--- src/rtl/mux3_1_rr_sched_if.sv ---
// -----------------------------------------------------------------------------
// mux3_1_rr_sched_if
//   Bundles the requester side and the output side of the 3:1 round-robin
//   scheduler into a single interface.
//
//   Signals
//     in_valid  [2:0]        request per source (bit i = source i)
//     in_data0..2 [WIDTH-1:0] source payloads
//     in_ready  [2:0]        one-hot (or zero) accept strobe per source
//     sel       [1:0]        mux select of the current grant (never 2'b11)
//     out_valid              output buffer holds valid data
//     out_data  [WIDTH-1:0]  registered mux output
//     out_src   [1:0]        source index of out_data
//     out_ready              downstream accept
//
//   Modports
//     slave  : the scheduler itself
//     master : the environment (requesters and downstream sink)
// -----------------------------------------------------------------------------
interface mux3_1_rr_sched_if #(
   parameter int WIDTH = 8
);
   logic [2:0]       in_valid;
   logic [WIDTH-1:0] in_data0;
   logic [WIDTH-1:0] in_data1;
   logic [WIDTH-1:0] in_data2;
   logic [2:0]       in_ready;
   logic [1:0]       sel;
   logic             out_valid;
   logic [WIDTH-1:0] out_data;
   logic [1:0]       out_src;
   logic             out_ready;

   modport slave (
      input  in_valid,
      input  in_data0,
      input  in_data1,
      input  in_data2,
      input  out_ready,
      output in_ready,
      output sel,
      output out_valid,
      output out_data,
      output out_src
   );

   modport master (
      output in_valid,
      output in_data0,
      output in_data1,
      output in_data2,
      output out_ready,
      input  in_ready,
      input  sel,
      input  out_valid,
      input  out_data,
      input  out_src
   );
endinterface

--- src/rtl/mux3_1_rr_sched.sv ---
// -----------------------------------------------------------------------------
// mux3_1_rr_sched
//   Round-robin scheduler sharing one 3:1 datapath mux between three
//   valid/ready requesters. The selected payload is captured into a one-entry
//   registered output buffer. With BURST > 1 a granted source may keep the
//   mux for up to BURST consecutive transfers before the grant rotates.
//
//   Parameters
//     WIDTH : payload width
//     BURST : max consecutive transfers per source (1..15, 1 = pure RR)
//
//   Ports
//     clk   : system clock, rising edge
//     rst_n : asynchronous active-low reset
//     bus   : scheduler side (slave modport) of mux3_1_rr_sched_if
// -----------------------------------------------------------------------------
module mux3_1_rr_sched #(
   parameter int WIDTH = 8,
   parameter int BURST = 1
) (
   input  logic                 clk,
   input  logic                 rst_n,
   mux3_1_rr_sched_if.slave     bus
);

   typedef enum logic {
      EMPTY = 1'b0,
      FULL  = 1'b1
   } state_t;

   localparam logic [3:0] BURST_LIM = 4'(BURST - 1);

   state_t           state;
   state_t           state_nxt;

   // Arbitration state
   logic [1:0]       last;
   logic [3:0]       burst_cnt;
   logic             held;       // last holds a real grant (not the reset seed)
   logic [1:0]       sel_q;

   // Output buffer
   logic [WIDTH-1:0] data_p1;
   logic [1:0]       src_p1;
   logic             vld_p1;

   // Combinational arbitration
   logic             any_valid;
   logic             load_en;
   logic             xfer;
   logic [1:0]       cand1;
   logic [1:0]       cand2;
   logic [1:0]       winner;
   logic [WIDTH-1:0] mux_out;
   logic [2:0]       ready_c;
   logic [1:0]       sel_c;

   function automatic logic [1:0] next_src(input logic [1:0] s);
      return (s == 2'd2) ? 2'd0 : s + 2'd1;
   endfunction

   // Burst counter saturates at BURST-1 rather than wrapping.
   function automatic logic [3:0] burst_inc(input logic [3:0] c);
      return (c >= BURST_LIM) ? BURST_LIM : c + 4'd1;
   endfunction

   initial begin : param_check
      if (BURST < 1 || BURST > 15) begin
         $fatal(1, "BURST out of range");
      end
   end

   assign any_valid = |bus.in_valid;

   // Winner: burst owner first (only while it still has budget), otherwise
   // search last+1, last+2, last. The reset seed last=2 is not a real owner,
   // so the held flag keeps it from claiming the burst exception.
   always_comb begin
      cand1  = next_src(last);
      cand2  = next_src(cand1);
      winner = last;
      if (held && (burst_cnt < BURST_LIM) && bus.in_valid[last]) begin
         winner = last;
      end else if (bus.in_valid[cand1]) begin
         winner = cand1;
      end else if (bus.in_valid[cand2]) begin
         winner = cand2;
      end else begin
         winner = last;
      end
   end

   always_comb begin
      case (winner)
         2'd0:    mux_out = bus.in_data0;
         2'd1:    mux_out = bus.in_data1;
         default: mux_out = bus.in_data2;
      endcase
   end

   // FSM: state register
   always_ff @(posedge clk or negedge rst_n) begin
      if (!rst_n) begin
         state <= EMPTY;
      end else begin
         state <= state_nxt;
      end
   end

   // FSM: next state
   always_comb begin
      state_nxt = state;
      case (state)
         EMPTY: begin
            if (xfer) begin
               state_nxt = FULL;
            end
         end
         FULL: begin
            // In FULL, load_en means the buffer is being popped.
            if (load_en && !xfer) begin
               state_nxt = EMPTY;
            end
         end
         default: state_nxt = EMPTY;
      endcase
   end

   // FSM: outputs. in_ready and sel are forced low during reset because
   // load_en alone would be true there (buffer empty).
   always_comb begin
      vld_p1  = (state == FULL);
      load_en = !vld_p1 || bus.out_ready;
      ready_c = 3'b000;
      sel_c   = 2'b00;
      if (rst_n) begin
         if (load_en && any_valid) begin
            ready_c[winner] = 1'b1;
         end
         sel_c = any_valid ? winner : sel_q;
      end
   end

   assign xfer = |(bus.in_valid & ready_c);

   // Arbitration state update
   always_ff @(posedge clk or negedge rst_n) begin
      if (!rst_n) begin
         last      <= 2'd2;
         burst_cnt <= 4'd0;
         held      <= 1'b0;
         sel_q     <= 2'b00;
      end else begin
         if (any_valid) begin
            sel_q <= winner;
         end
         if (xfer) begin
            last      <= winner;
            held      <= 1'b1;
            burst_cnt <= (held && (winner == last)) ? burst_inc(burst_cnt) : 4'd0;
         end
      end
   end

   // ---- stage p1: output buffer ----
   always_ff @(posedge clk or negedge rst_n) begin
      if (!rst_n) begin
         data_p1 <= '0;
         src_p1  <= 2'b00;
      end else if (xfer) begin
         data_p1 <= mux_out;
         src_p1  <= winner;
      end
   end

   assign bus.in_ready  = ready_c;
   assign bus.sel       = sel_c;
   assign bus.out_valid = vld_p1;
   assign bus.out_data  = data_p1;
   assign bus.out_src   = src_p1;

endmodule

--- src/flat_wrapper.sv ---
// flat-port wrapper written by rule: the top's interface ports become plain ports
module mux3_1_rr_sched_flat 
#(
   parameter int WIDTH = 8,
   parameter int BURST = 1
)
  (clk, rst_n, bus_in_valid, bus_in_data0, bus_in_data1, bus_in_data2, bus_out_ready, bus_in_ready, bus_sel, bus_out_valid, bus_out_data, bus_out_src);
  mux3_1_rr_sched_if #(.WIDTH(WIDTH)) bus_i ();
  input  logic clk;
  input  logic rst_n;
  input wire logic [$bits(bus_i.in_valid)-1:0] bus_in_valid;
  input wire logic [$bits(bus_i.in_data0)-1:0] bus_in_data0;
  input wire logic [$bits(bus_i.in_data1)-1:0] bus_in_data1;
  input wire logic [$bits(bus_i.in_data2)-1:0] bus_in_data2;
  input wire logic [$bits(bus_i.out_ready)-1:0] bus_out_ready;
  output wire logic [$bits(bus_i.in_ready)-1:0] bus_in_ready;
  output wire logic [$bits(bus_i.sel)-1:0] bus_sel;
  output wire logic [$bits(bus_i.out_valid)-1:0] bus_out_valid;
  output wire logic [$bits(bus_i.out_data)-1:0] bus_out_data;
  output wire logic [$bits(bus_i.out_src)-1:0] bus_out_src;
  assign bus_i.in_valid = bus_in_valid;
  assign bus_i.in_data0 = bus_in_data0;
  assign bus_i.in_data1 = bus_in_data1;
  assign bus_i.in_data2 = bus_in_data2;
  assign bus_i.out_ready = bus_out_ready;
  assign bus_in_ready = bus_i.in_ready;
  assign bus_sel = bus_i.sel;
  assign bus_out_valid = bus_i.out_valid;
  assign bus_out_data = bus_i.out_data;
  assign bus_out_src = bus_i.out_src;
  mux3_1_rr_sched #(.WIDTH(WIDTH), .BURST(BURST)) u_core (.clk(clk), .rst_n(rst_n), .bus(bus_i));
endmodule
--- config.mk ---
export PLATFORM = ihp-sg13g2
export DESIGN_NAME = mux3_1_rr_sched_flat
export DESIGN_NICKNAME = d
export VERILOG_FILES = /design/src/rtl/mux3_1_rr_sched_if.sv /design/src/rtl/mux3_1_rr_sched.sv /design/src/flat_wrapper.sv
export SDC_FILE = /design/constraint.sdc
export NUM_CORES = 1
export LEC_CHECK = 0
export BUFFER_PORTS_ARGS = -buffer_cell sg13g2_buf_2
export CORE_AREA = 25 25 88 91
export DETAILED_ROUTE_END_ITERATION = 8
export DIE_AREA = 0 0 113 116
export PLACE_DENSITY = 0.68
export SETUP_SLACK_MARGIN = 0.3
export SLEW_MARGIN = 20
export SYNTH_ARGS = -nofsm -noshare
export SYNTH_HDL_FRONTEND = slang
export SYNTH_SLANG_ARGS = --single-unit
--- constraint.sdc ---
create_clock -name clk -period 1 [get_ports clk]
set_input_delay 0.2 -clock clk [delete_from_list [all_inputs] [get_ports clk]]
set_output_delay 0.2 -clock clk [all_outputs]
set_load 0.05 [all_outputs]
==> impl_metrics.py, run 1 <==
metrics = {
    "clock_network": {
        "cts_buffer_depth": 2,
        "numCtsBuffers": 3,
        "cts.htree.levels": 1,
        "cts_tree": "done",
        "clock-sinks": 14,
        "clk_latency_ps": 170,
        "clk_pin_slew_worst_paths_ps": 80,
        "cts_root_buf": "buf_2",
        "postCtsHoldBufs": 0,
    },
    "floorplan": {
        "die_area_sq_um": 13100,
        "chipWidth_um": 113,
        "io_pins": 46,
        "taps": 0,
        "dieHeight_um": 116,
        "initial_utilization_pct": 35.7,
        "num_rows": 17,
        "coreArea_sq_um": 4010,
    },
    "place": {
        "placed_area_sq_um": 2080,
        "numPortBuffers": 45,
        "dp.final_hpwl_um": 3550,
        "post-place-ws_ps": -141,
        "placed_cells": 162,
        "place_congestion": 0.546,
    },
    "global_routing": {
        "grt_pass1_vias": 1011,
        "grt_overflow": 0,
        "gr-usage-all-layers_pct": 5.03,
        "grt_pass1_wl_um": 7190,
        "grt_max_degree": 9,
        "antenna_found_initial": 0,
    },
    "synth": {
        "synthXorXnorAreaFrac_pct": 0,
        "synthCells": 92,
        "synth_cell_type_count": 21,
        "avgSynthCellArea_sq_um": 15.6,
        "synth_nets": 122,
        "ys_warn_count": 1,
        "yosys.area_share.simple_pct": 19.0,
        "syn-cell-area_sq_um": 1430,
        "synth_comb_area_leader": "compound AO/OA/AOI/OAI gates",
        "muxShareOfSynthArea_pct": 5.19,
        "ys_seq_area_share_pct": 47.9,
        "synth_seq_cells": 14,
        "synth_compound_area_share_pct": 21.9,
    },
    "detailed_routing": {
        "remaining_drc_errors": 0,
        "route.metal4.wl_um": 128,
        "routed_wl_um": 4730,
        "wl_metal2_um": 2610,
        "firstDrtPassIters": 4,
        "routedWlPerCell_um": 25.0,
        "vias_per_cell": 5.33,
        "num_vias": 1007,
        "route.metal3.wl_um": 1990,
        "drt-initial-drc-count": 82,
        "drtAntennaViolNets": 0,
    },
    "timing": {
        "worst_slew_pin_slew_ps": 239,
        "rsz0062_at_grt": "yes",
        "drv_slew": 0,
        "skew_ps": 0.533,
        "final.period_utilization_pct": 122,
        "max-slew-margin-rel_pct": 90.5,
        "fin_ws_ps": -225,
        "max_freq_mhz": 817,
        "finalCriticalPeriod_ps": 1220,
        "drv_fanout": 0,
        "setup_viol": 17,
        "hold_viol_final": 0,
    },
    "final_layout": {
        "nets": 220,
        "fill_cells": 202,
        "stdcell_count": 189,
        "regArea_sq_um": 702,
        "multi_input_area_sq_um": 728,
        "n_antenna_cell": 0,
        "layout-drive-gt1-share_pct": 50.3,
        "area_growth_pct": 89.9,
        "postLayoutCoreUtil_pct": 67.9,
        "final_area_sq_um": 2720,
    },
    "worst_setup_path": {
        "crit_type": "reg -> out",
        "end_kind": "primary output",
        "worstPathArrival_ps": 1020,
        "crit_slowest_cell": "dfrbpq_2",
        "path_max_fanout": 5,
        "cp-start-kind": "flop",
        "required_ps": 800,
        "path_cells": "nand2b_1, a22oi_1, inv_2, mux2_1, and2_2, buf_8",
        "max_stage_delay_ps": 230,
    },
    "job": {
        "maxCapViolations": 0,
    },
    "outcome": {
        "violations": "negative setup slack",
        "status": "finished with violations",
    },
    "pwr": {
        "p_per_area_nw_per_um2": 1050,
        "vdd_ir_drop_max_mv": 4.98,
        "power.leakage_nw": 108,
    },
    "min_path": {
        "min_path_type": "in -> reg",
    },
}
-- Yosys cell counts --
| cell | count | area share, % |
|---|---|---|
| nor2b_2 | 1 | 0.89 |
| a221oi_1 | 1 | 1.0 |
| mux2_1 | 3 | 3.8 |
| nand2b_1 | 2 | 1.3 |
| dfrbpq_1 | 14 | 48 |
| and2_1 | 9 | 5.7 |
| nand4_1 | 1 | 0.76 |
| nand2_1 | 10 | 5.1 |
| nor3_1 | 1 | 0.63 |
| buf_2 | 1 | 0.63 |
| a22oi_1 | 9 | 6.8 |
| a21o_1 | 3 | 2.7 |
| a21oi_1 | 10 | 6.3 |
| o21ai_1 | 8 | 5.1 |
| nor3_2 | 1 | 1.1 |
| inv_1 | 6 | 2.3 |
| buf_1 | 2 | 1.0 |
| nor2_1 | 7 | 3.5 |
| inv_2 | 1 | 0.51 |
| mux2_2 | 1 | 1.4 |
| buf_8 | 1 | 1.6 |
-- power by group --
group / total [mW] / switching (mW) / internal [mW]
logic: 1.55 / 0.704 / 0.847
registers: 1.12 / 0.0965 / 1.02
clock network: 0.185 / 0.113 / 0.0717
total: 2.85 / 0.913 / 1.94
-- registers in the layout, summed over array words and instances (netlist names) --
name and cells:
u_core.bus.out_src 1, u_core.bus.out_data 8, u_core.last 2, u_core.bus.out_valid 1
u_core.sel_q 2
-- critical path: cells and delay by family, from the launching register on --
kind,cells,cell delay (ps)
compound gates,1,160
buf+inv,2,150
flops,1,230
mux,1,130
simple gates,2,190
-- worst paths after layout --
kind | from | end | slack, ps | cells after the start
setup / recovery | u_core.last[0] | bus_sel[1] | -220 | 6
hold / removal | bus_in_data2[3] | u_core.bus.out_data[3] | 220 | 3
setup reg to reg | u_core.last[0] | u_core.bus.out_data[6] | -180 | 9
hold reg to reg | u_core.bus.out_src[1] | u_core.bus.out_src[1] | 330 | 2
max in group asynchronous | rst_n | u_core.bus.out_data[7] | 460 | 2
min in group asynchronous | rst_n | u_core.last[0] | 350 | 2
-- stage by stage --
step,hold WS (ps),TNS (ps),power [mW]
after floorplan,295,-1180,1.70
after global placement,277,-1090,2.03
after detailed placement,280,-1320,2.05
after CTS,220,-2230,2.66
after global routing,210,-3700,3.00
final,222,-2400,2.85
-- metal layers --
layer | share of wire [%] | global-route usage, % | up-vias
Metal5 | 0 | 0 | -
Metal4 | 2.7 | 0 | 0
Metal3 | 42 | 7.36 | 28
Metal2 | 55 | 13.4 | 452
Metal1 | - | - | 527
-- cell type report --
type,instances,area share (%)
timing repair buffer,97,44.7
multi-input combinational,67,26.7
sequential,14,25.8
inverter,7,1.47
clock buffer,4,1.27
-- cell usage in the layout, fill, tap and decap left out, types with 2 or more instances in the layout --
| cell | count |
|---|---|
| and2_2 | 3 |
| a21oi_1 | 4 |
| nor2_2 | 4 |
| buf_4 | 3 |
| nand2_1 | 6 |
| nand2b_1 | 2 |
| dfrbpq_1 | 5 |
| buf_2 | 37 |
| o21ai_1 | 8 |
| mux2_1 | 3 |
| a22oi_1 | 9 |
| buf_1 | 36 |
| dfrbpq_2 | 9 |
| nor2_1 | 3 |
| a21o_1 | 3 |
| and2_1 | 6 |
| buf_8 | 24 |
| a21oi_2 | 6 |
| nand2_2 | 4 |
| inv_1 | 6 |
-- logic make-up (layout without fill, tap and decap cells) --
logic type / after synthesis / count (layout)
buffers and inverters: 11 / 108
AND/OR/NAND/NOR: 32 / 32
multiplexers: 4 / 4
flip-flops: 14 / 14
AO/OA/AOI/OAI: 31 / 31
-- repair_timing --
item | 4_1_cts | 5_1_grt
setup buffers | 16 | 7
gates resized for setup | 46 | 20
hold endpoints to repair | 0 | 0
pin swaps | 14 | 9
endpoints found under the setup margin | 30 | 30
Note: power is estimated with default switching activity, not from simulation.
==> run 2: changes to the inputs <==
--- a/config.mk
+++ b/config.mk
@@ -11,6 +11,7 @@
 export DIE_AREA = 0 0 113 116
 export PLACE_DENSITY = 0.68
 export SETUP_SLACK_MARGIN = 0.3
+export SKIP_CTS_REPAIR_TIMING = 1
 export SLEW_MARGIN = 20
 export SYNTH_ARGS = -nofsm -noshare
 export SYNTH_HDL_FRONTEND = slang
==> run 2 against run 1 <==
The run still ends with negative setup slack unresolved. Maximum frequency fell by 0.41%. Core utilization fell by 5.9 points. Sequential power barely moved. Register-to-register slack barely moved. Non-clock buffer count fell by 11. Wire length fell by 6.8%. Final cell count fell by 5.8%. Power fell by 9.7%. Sequential cell count did not move. Critical endpoint unchanged.
==> impl_metrics.py, run 2 (same netlist as run 1, synthesis figures left out) <==
metrics = {
    "timing": {
        "fin_ws_ps": -230,
        "skew_ps": 2.22,
        "final.period_utilization_pct": 123,
        "worst_slew_pin_slew_ps": 243,
        "hold_viol_final": 0,
        "rsz0062_at_grt": "yes",
        "max-slew-margin-rel_pct": 90.3,
        "setup_viol": 16,
        "setup-tns-final_ps": -1990,
        "finalCriticalPeriod_ps": 1230,
        "drv_slew": 0,
        "max_freq_mhz": 813,
        "drv_fanout": 0,
        "timing.hold.ws_ps": 226,
    },
    "worst_setup_path": {
        "regToRegSetupSlack_ps": -190,
        "crit_type": "reg -> out",
        "cp-start-kind": "flop",
        "end_kind": "primary output",
        "reg2reg_depth": 9,
        "r2r_start": "u_core.last[0]",
        "r2r_end": "u_core.bus.out_data[0]",
        "path_max_fanout": 5,
        "worstPathArrival_ps": 1030,
        "required_ps": 800,
    },
    "final_layout": {
        "layout_commonest_cell": "buf_2",
        "multi_input_area_sq_um": 717,
        "largest_reg_flops": 8,
        "nets": 209,
        "n_antenna_cell": 0,
        "regArea_sq_um": 700,
        "fill_cells": 225,
        "area_growth_pct": 73.4,
        "layout-drive-gt1-share_pct": 49.4,
        "mostFrequentLayoutCells": "buf_2 (39), buf_1 (29), buf_8 (16)",
    },
    "pwr": {
        "power.leakage_nw": 117,
        "vdd_ir_drop_max_mv": 9.21,
        "p_total_mw": 2.58,
        "p_per_area_nw_per_um2": 1040,
    },
    "detailed_routing": {
        "drtAntennaViolNets": 0,
        "routedWlPerCell_um": 24.7,
        "num_vias": 922,
        "vias_per_cell": 5.18,
        "remaining_drc_errors": 0,
        "drt-initial-drc-count": 64,
        "route.metal3.wl_um": 1900,
        "routed_wl_um": 4410,
        "wl_metal2_um": 2450,
        "firstDrtPassIters": 4,
        "route.metal4.wl_um": 51,
    },
    "global_routing": {
        "grt_pass1_vias": 917,
        "grt_pass1_wl_um": 6340,
        "antenna_found_initial": 0,
        "grt_overflow": 0,
        "grt_max_degree": 9,
        "gr-usage-all-layers_pct": 4.45,
    },
    "clock_network": {
        "clock-sinks": 14,
        "cts_root_buf": "buf_2",
        "cts.htree.levels": 1,
        "clk_latency_ps": 170,
        "cts_buffer_depth": 2,
        "cts_tree": "done",
        "clk_pin_slew_worst_paths_ps": 80,
        "numCtsBuffers": 3,
    },
    "floorplan": {
        "io_pins": 46,
        "coreArea_sq_um": 4010,
        "dieHeight_um": 116,
        "initial_utilization_pct": 35.7,
        "num_rows": 17,
        "chipWidth_um": 113,
        "taps": 0,
        "die_area_sq_um": 13100,
    },
    "min_path": {
        "whs_path_depth": 3,
        "min_path_type": "in -> reg",
        "hold_end": "u_core.bus.out_data[3]",
        "hold_start": "bus_in_data2[3]",
    },
    "outcome": {
        "violations": "negative setup slack",
        "status": "finished with violations",
    },
    "job": {
        "maxCapViolations": 0,
    },
    "place": {
        "dp.final_hpwl_um": 3550,
        "numPortBuffers": 45,
        "place_congestion": 0.546,
    },
}
run 2: cell types whose count changed in the layout (fill, tap and decap cells not counted), sizes merged:
cell  before  now
buf      101   90
run 2: area by class of cell:
class | instances | area share (%)
timing repair buffer | 86 | 40.0
clock buffer | 4 | 1.39
inverter | 7 | 1.61
sequential | 14 | 28.2
multi-input combinational | 67 | 28.8
run 2: through the flow:
step	setup WS, ps	cells	area, sq um	utilization, %
floorplan	-150	92	1480	-
detailed placement	-141	162	2080	51.9
global placement	-114	162	2080	51.9
global route	-317	178	2490	62.0
CTS	-270	166	2120	52.8
finish	-230	178	2490	62.0
run 2: power breakdown:
part / switching [mW] / total [mW] / internal [mW]
sequential: 0.0866 / 1.11 / 1.02
combinational: 0.653 / 1.29 / 0.636
clock: 0.112 / 0.183 / 0.0716
run 2: worst max-delay path: stages (launching register included):
cell and delay, ps:
dfrbpq_2 220, nand2b_1 90, a22oi_1 170, inv_2 60, mux2_1 130, and2_2 100, buf_8 90
run 2: layer usage:
layer   share of wire [%]  vias up  GRT usage [%]
Metal3                 43       13           6.77
Metal1                  -      502              -
Metal4                1.2        0              0
Metal5                  0        -              0
Metal2                 56      407           11.5
run 2: worst max-delay path by stage:
stage / start / endpoint / slack (ps) / cells past startpoint
final: u_core.last[0] / bus_sel[1] / -230 / 6
after global routing: u_core.last[0] / bus_sel[1] / -320 / 6
after CTS: u_core.last[0] / bus_sel[1] / -270 / 6
after detailed placement: bus_in_valid[2] / u_core.bus.out_data[0] / -140 / 9
after global placement: bus_in_valid[2] / u_core.bus.out_data[0] / -110 / 9
after floorplan: u_core.bus.out_valid / u_core.bus.out_data[0] / -150 / 5
==> run 3: changes to the inputs <==
--- a/config.mk
+++ b/config.mk
@@ -6,10 +6,10 @@
 export NUM_CORES = 1
 export LEC_CHECK = 0
 export BUFFER_PORTS_ARGS = -buffer_cell sg13g2_buf_2
-export CORE_AREA = 25 25 88 91
+export CORE_MARGIN = 25
+export CORE_UTILIZATION = 25
 export DETAILED_ROUTE_END_ITERATION = 8
-export DIE_AREA = 0 0 113 116
-export PLACE_DENSITY = 0.68
+export PLACE_DENSITY = 0.49
 export SETUP_SLACK_MARGIN = 0.3
 export SKIP_CTS_REPAIR_TIMING = 1
 export SLEW_MARGIN = 20
==> run 3 against run 2 <==
The flow still finishes with violations (negative setup slack). Highest routed layer unchanged. Register-to-register slack improved by 20 ps. Die area increased by 21%. Final cell count did not move. Largest power group unchanged. Non-clock buffer count is the same. Clock skew is 0.98 ps lower.
==> impl_metrics.py, run 3 (same netlist as run 1, synthesis figures left out) <==
metrics = {
    "outcome": {
        "status": "finished with violations",
        "violations": "negative setup slack",
    },
    "worst_setup_path": {
        "reg2reg_depth": 8,
        "r2r_end": "u_core.bus.out_data[5]",
        "path_buf_inv": 2,
        "crit_type": "reg -> out",
        "path_cells": "nor2_2, o21ai_1, nand2_1, nand4_1, buf_4, nor2_2, buf_8",
        "cp-start-kind": "flop",
        "crit_slowest_cell": "dfrbpq_2",
        "worstPathArrival_ps": 1000,
        "crit_family": "simple AND/OR/NAND/NOR gates",
        "max_stage_delay_ps": 220,
        "path_max_fanout": 6,
        "regToRegSetupSlack_ps": -170,
        "cp_common_cell": "nor2_2",
        "r2r_start": "u_core.last[0]",
        "cp.depth": 7,
        "end_kind": "primary output",
        "required_ps": 800,
    },
    "final_layout": {
        "n_antenna_cell": 0,
        "postLayoutCoreUtil_pct": 46.4,
        "layout_commonest_cell": "buf_2",
        "mostFrequentLayoutCells": "buf_2 (36), buf_1 (31), buf_8 (19)",
        "area_growth_pct": 73.9,
        "layout-drive-gt1-share_pct": 45.5,
        "fill_cells": 340,
        "multi_input_area_sq_um": 693,
        "nets": 209,
        "regArea_sq_um": 700,
        "largest_reg_flops": 8,
    },
    "detailed_routing": {
        "route.metal3.wl_um": 1640,
        "drt-initial-drc-count": 75,
        "drtAntennaViolNets": 0,
        "routed_wl_um": 4470,
        "remaining_drc_errors": 0,
        "vias_per_cell": 5.16,
        "firstDrtPassIters": 4,
        "num_vias": 918,
        "route.metal4.wl_um": 90,
        "routedWlPerCell_um": 25.1,
        "highest_layer": "Metal4",
        "wl_metal2_um": 2740,
    },
    "pwr": {
        "vdd_ir_drop_max_mv": 5.70,
        "p_per_area_nw_per_um2": 1070,
        "power.leakage_nw": 201,
    },
    "min_path": {
        "hold_start": "bus_in_data2[7]",
        "whs_path_depth": 3,
        "min_path_type": "in -> reg",
        "hold_end": "u_core.bus.out_data[7]",
    },
    "place": {
        "dp.final_hpwl_um": 3850,
        "place_congestion": 0.511,
        "numPortBuffers": 45,
    },
    "floorplan": {
        "coreArea_sq_um": 5380,
        "initial_utilization_pct": 26.7,
        "die_area_sq_um": 15800,
        "dieHeight_um": 126,
        "chipWidth_um": 126,
        "num_rows": 19,
        "taps": 0,
        "io_pins": 46,
    },
    "clock_network": {
        "cts_buffer_depth": 2,
        "clock-sinks": 14,
        "cts_root_buf": "buf_4",
        "clk_pin_slew_worst_paths_ps": 50,
        "cts_tree": "done",
        "numCtsBuffers": 3,
        "cts.htree.levels": 1,
        "clk_latency_ps": 170,
    },
    "global_routing": {
        "grt_pass1_vias": 952,
        "grt_pass1_wl_um": 6490,
        "gr-usage-all-layers_pct": 3.78,
        "grt_overflow": 0,
        "antenna_found_initial": 0,
        "grt_max_degree": 9,
    },
    "timing": {
        "finalCriticalPeriod_ps": 1200,
        "drv_fanout": 0,
        "max_freq_mhz": 836,
        "setup-tns-final_ps": -1540,
        "skew_ps": 1.24,
        "fin_ws_ps": -195,
        "drv_slew": 0,
        "rsz0062_at_grt": "yes",
        "hold_viol_final": 0,
        "timing.hold.ws_ps": 227,
        "max-slew-margin-rel_pct": 91.8,
        "final.period_utilization_pct": 120,
        "setup_viol": 14,
        "worst_slew_pin_slew_ps": 206,
    },
    "job": {
        "maxCapViolations": 0,
    },
}
## run 3: changes by cell type in the layout (fill, tap and decap cells not counted), moves of 2 or more
cell | before | now
a21oi_1 | 6 | 8
a21oi_2 | 4 | 2
buf_1 | 29 | 31
buf_2 | 39 | 36
buf_4 | 6 | 4
buf_8 | 16 | 19
nand2_1 | 7 | 9
nand2_2 | 3 | 1
## run 3: worst max path at each step
| stage | from | to |
|---|---|---|
| floorplan | u_core.bus.out_valid | u_core.bus.out_data[0] |
| global placement | bus_in_valid[1] | bus_sel[1] |
| detailed placement | bus_in_valid[1] | bus_sel[1] |
| CTS | u_core.last[0] | bus_in_ready[0] |
| global route | u_core.last[0] | bus_in_ready[0] |
| finish | u_core.last[0] | bus_in_ready[0] |
## run 3: worst reg2reg max path, delay by kind of cell (launching register included)
| kind | cells | stage delay (ps) |
|---|---|---|
| and+or+nand+nor | 3 | 190 |
| AOI/OAI and AO/OA | 1 | 130 |
| buffers and inverters | 3 | 310 |
| muxes | 1 | 200 |
| DFF | 1 | 220 |
## run 3: where the power goes
part | switching, mW | internal [mW]
sequential | 0.0976 | 1.03
clock | 0.118 | 0.122
combinational | 0.624 | 0.669
## run 3: layer usage
| layer | track usage [%] | up-vias |
|---|---|---|
| Metal4 | 0 | 0 |
| Metal3 | 5.07 | 14 |
| Metal2 | 10.7 | 403 |
| Metal5 | 0 | - |
| Metal1 | - | 501 |
## run 3: cell type report
class / count / area share, %
Timing Repair Buffer: 86 / 40.4
Sequential cell: 14 / 28.1
Multi-Input combinational cell: 67 / 27.8
Clock buffer: 4 / 2.04
Inverter: 7 / 1.67
## run 3: metrics by stage
step,cell area (sq um),std cells,power (mW),worst slack (ps)
final,2490,178,2.66,-195
after CTS,2170,169,2.33,-253
after global placement,2120,165,2.07,-114
after global routing,2490,178,2.80,-289
after floorplan,1480,92,1.70,-150
after detailed placement,2120,165,2.08,-121
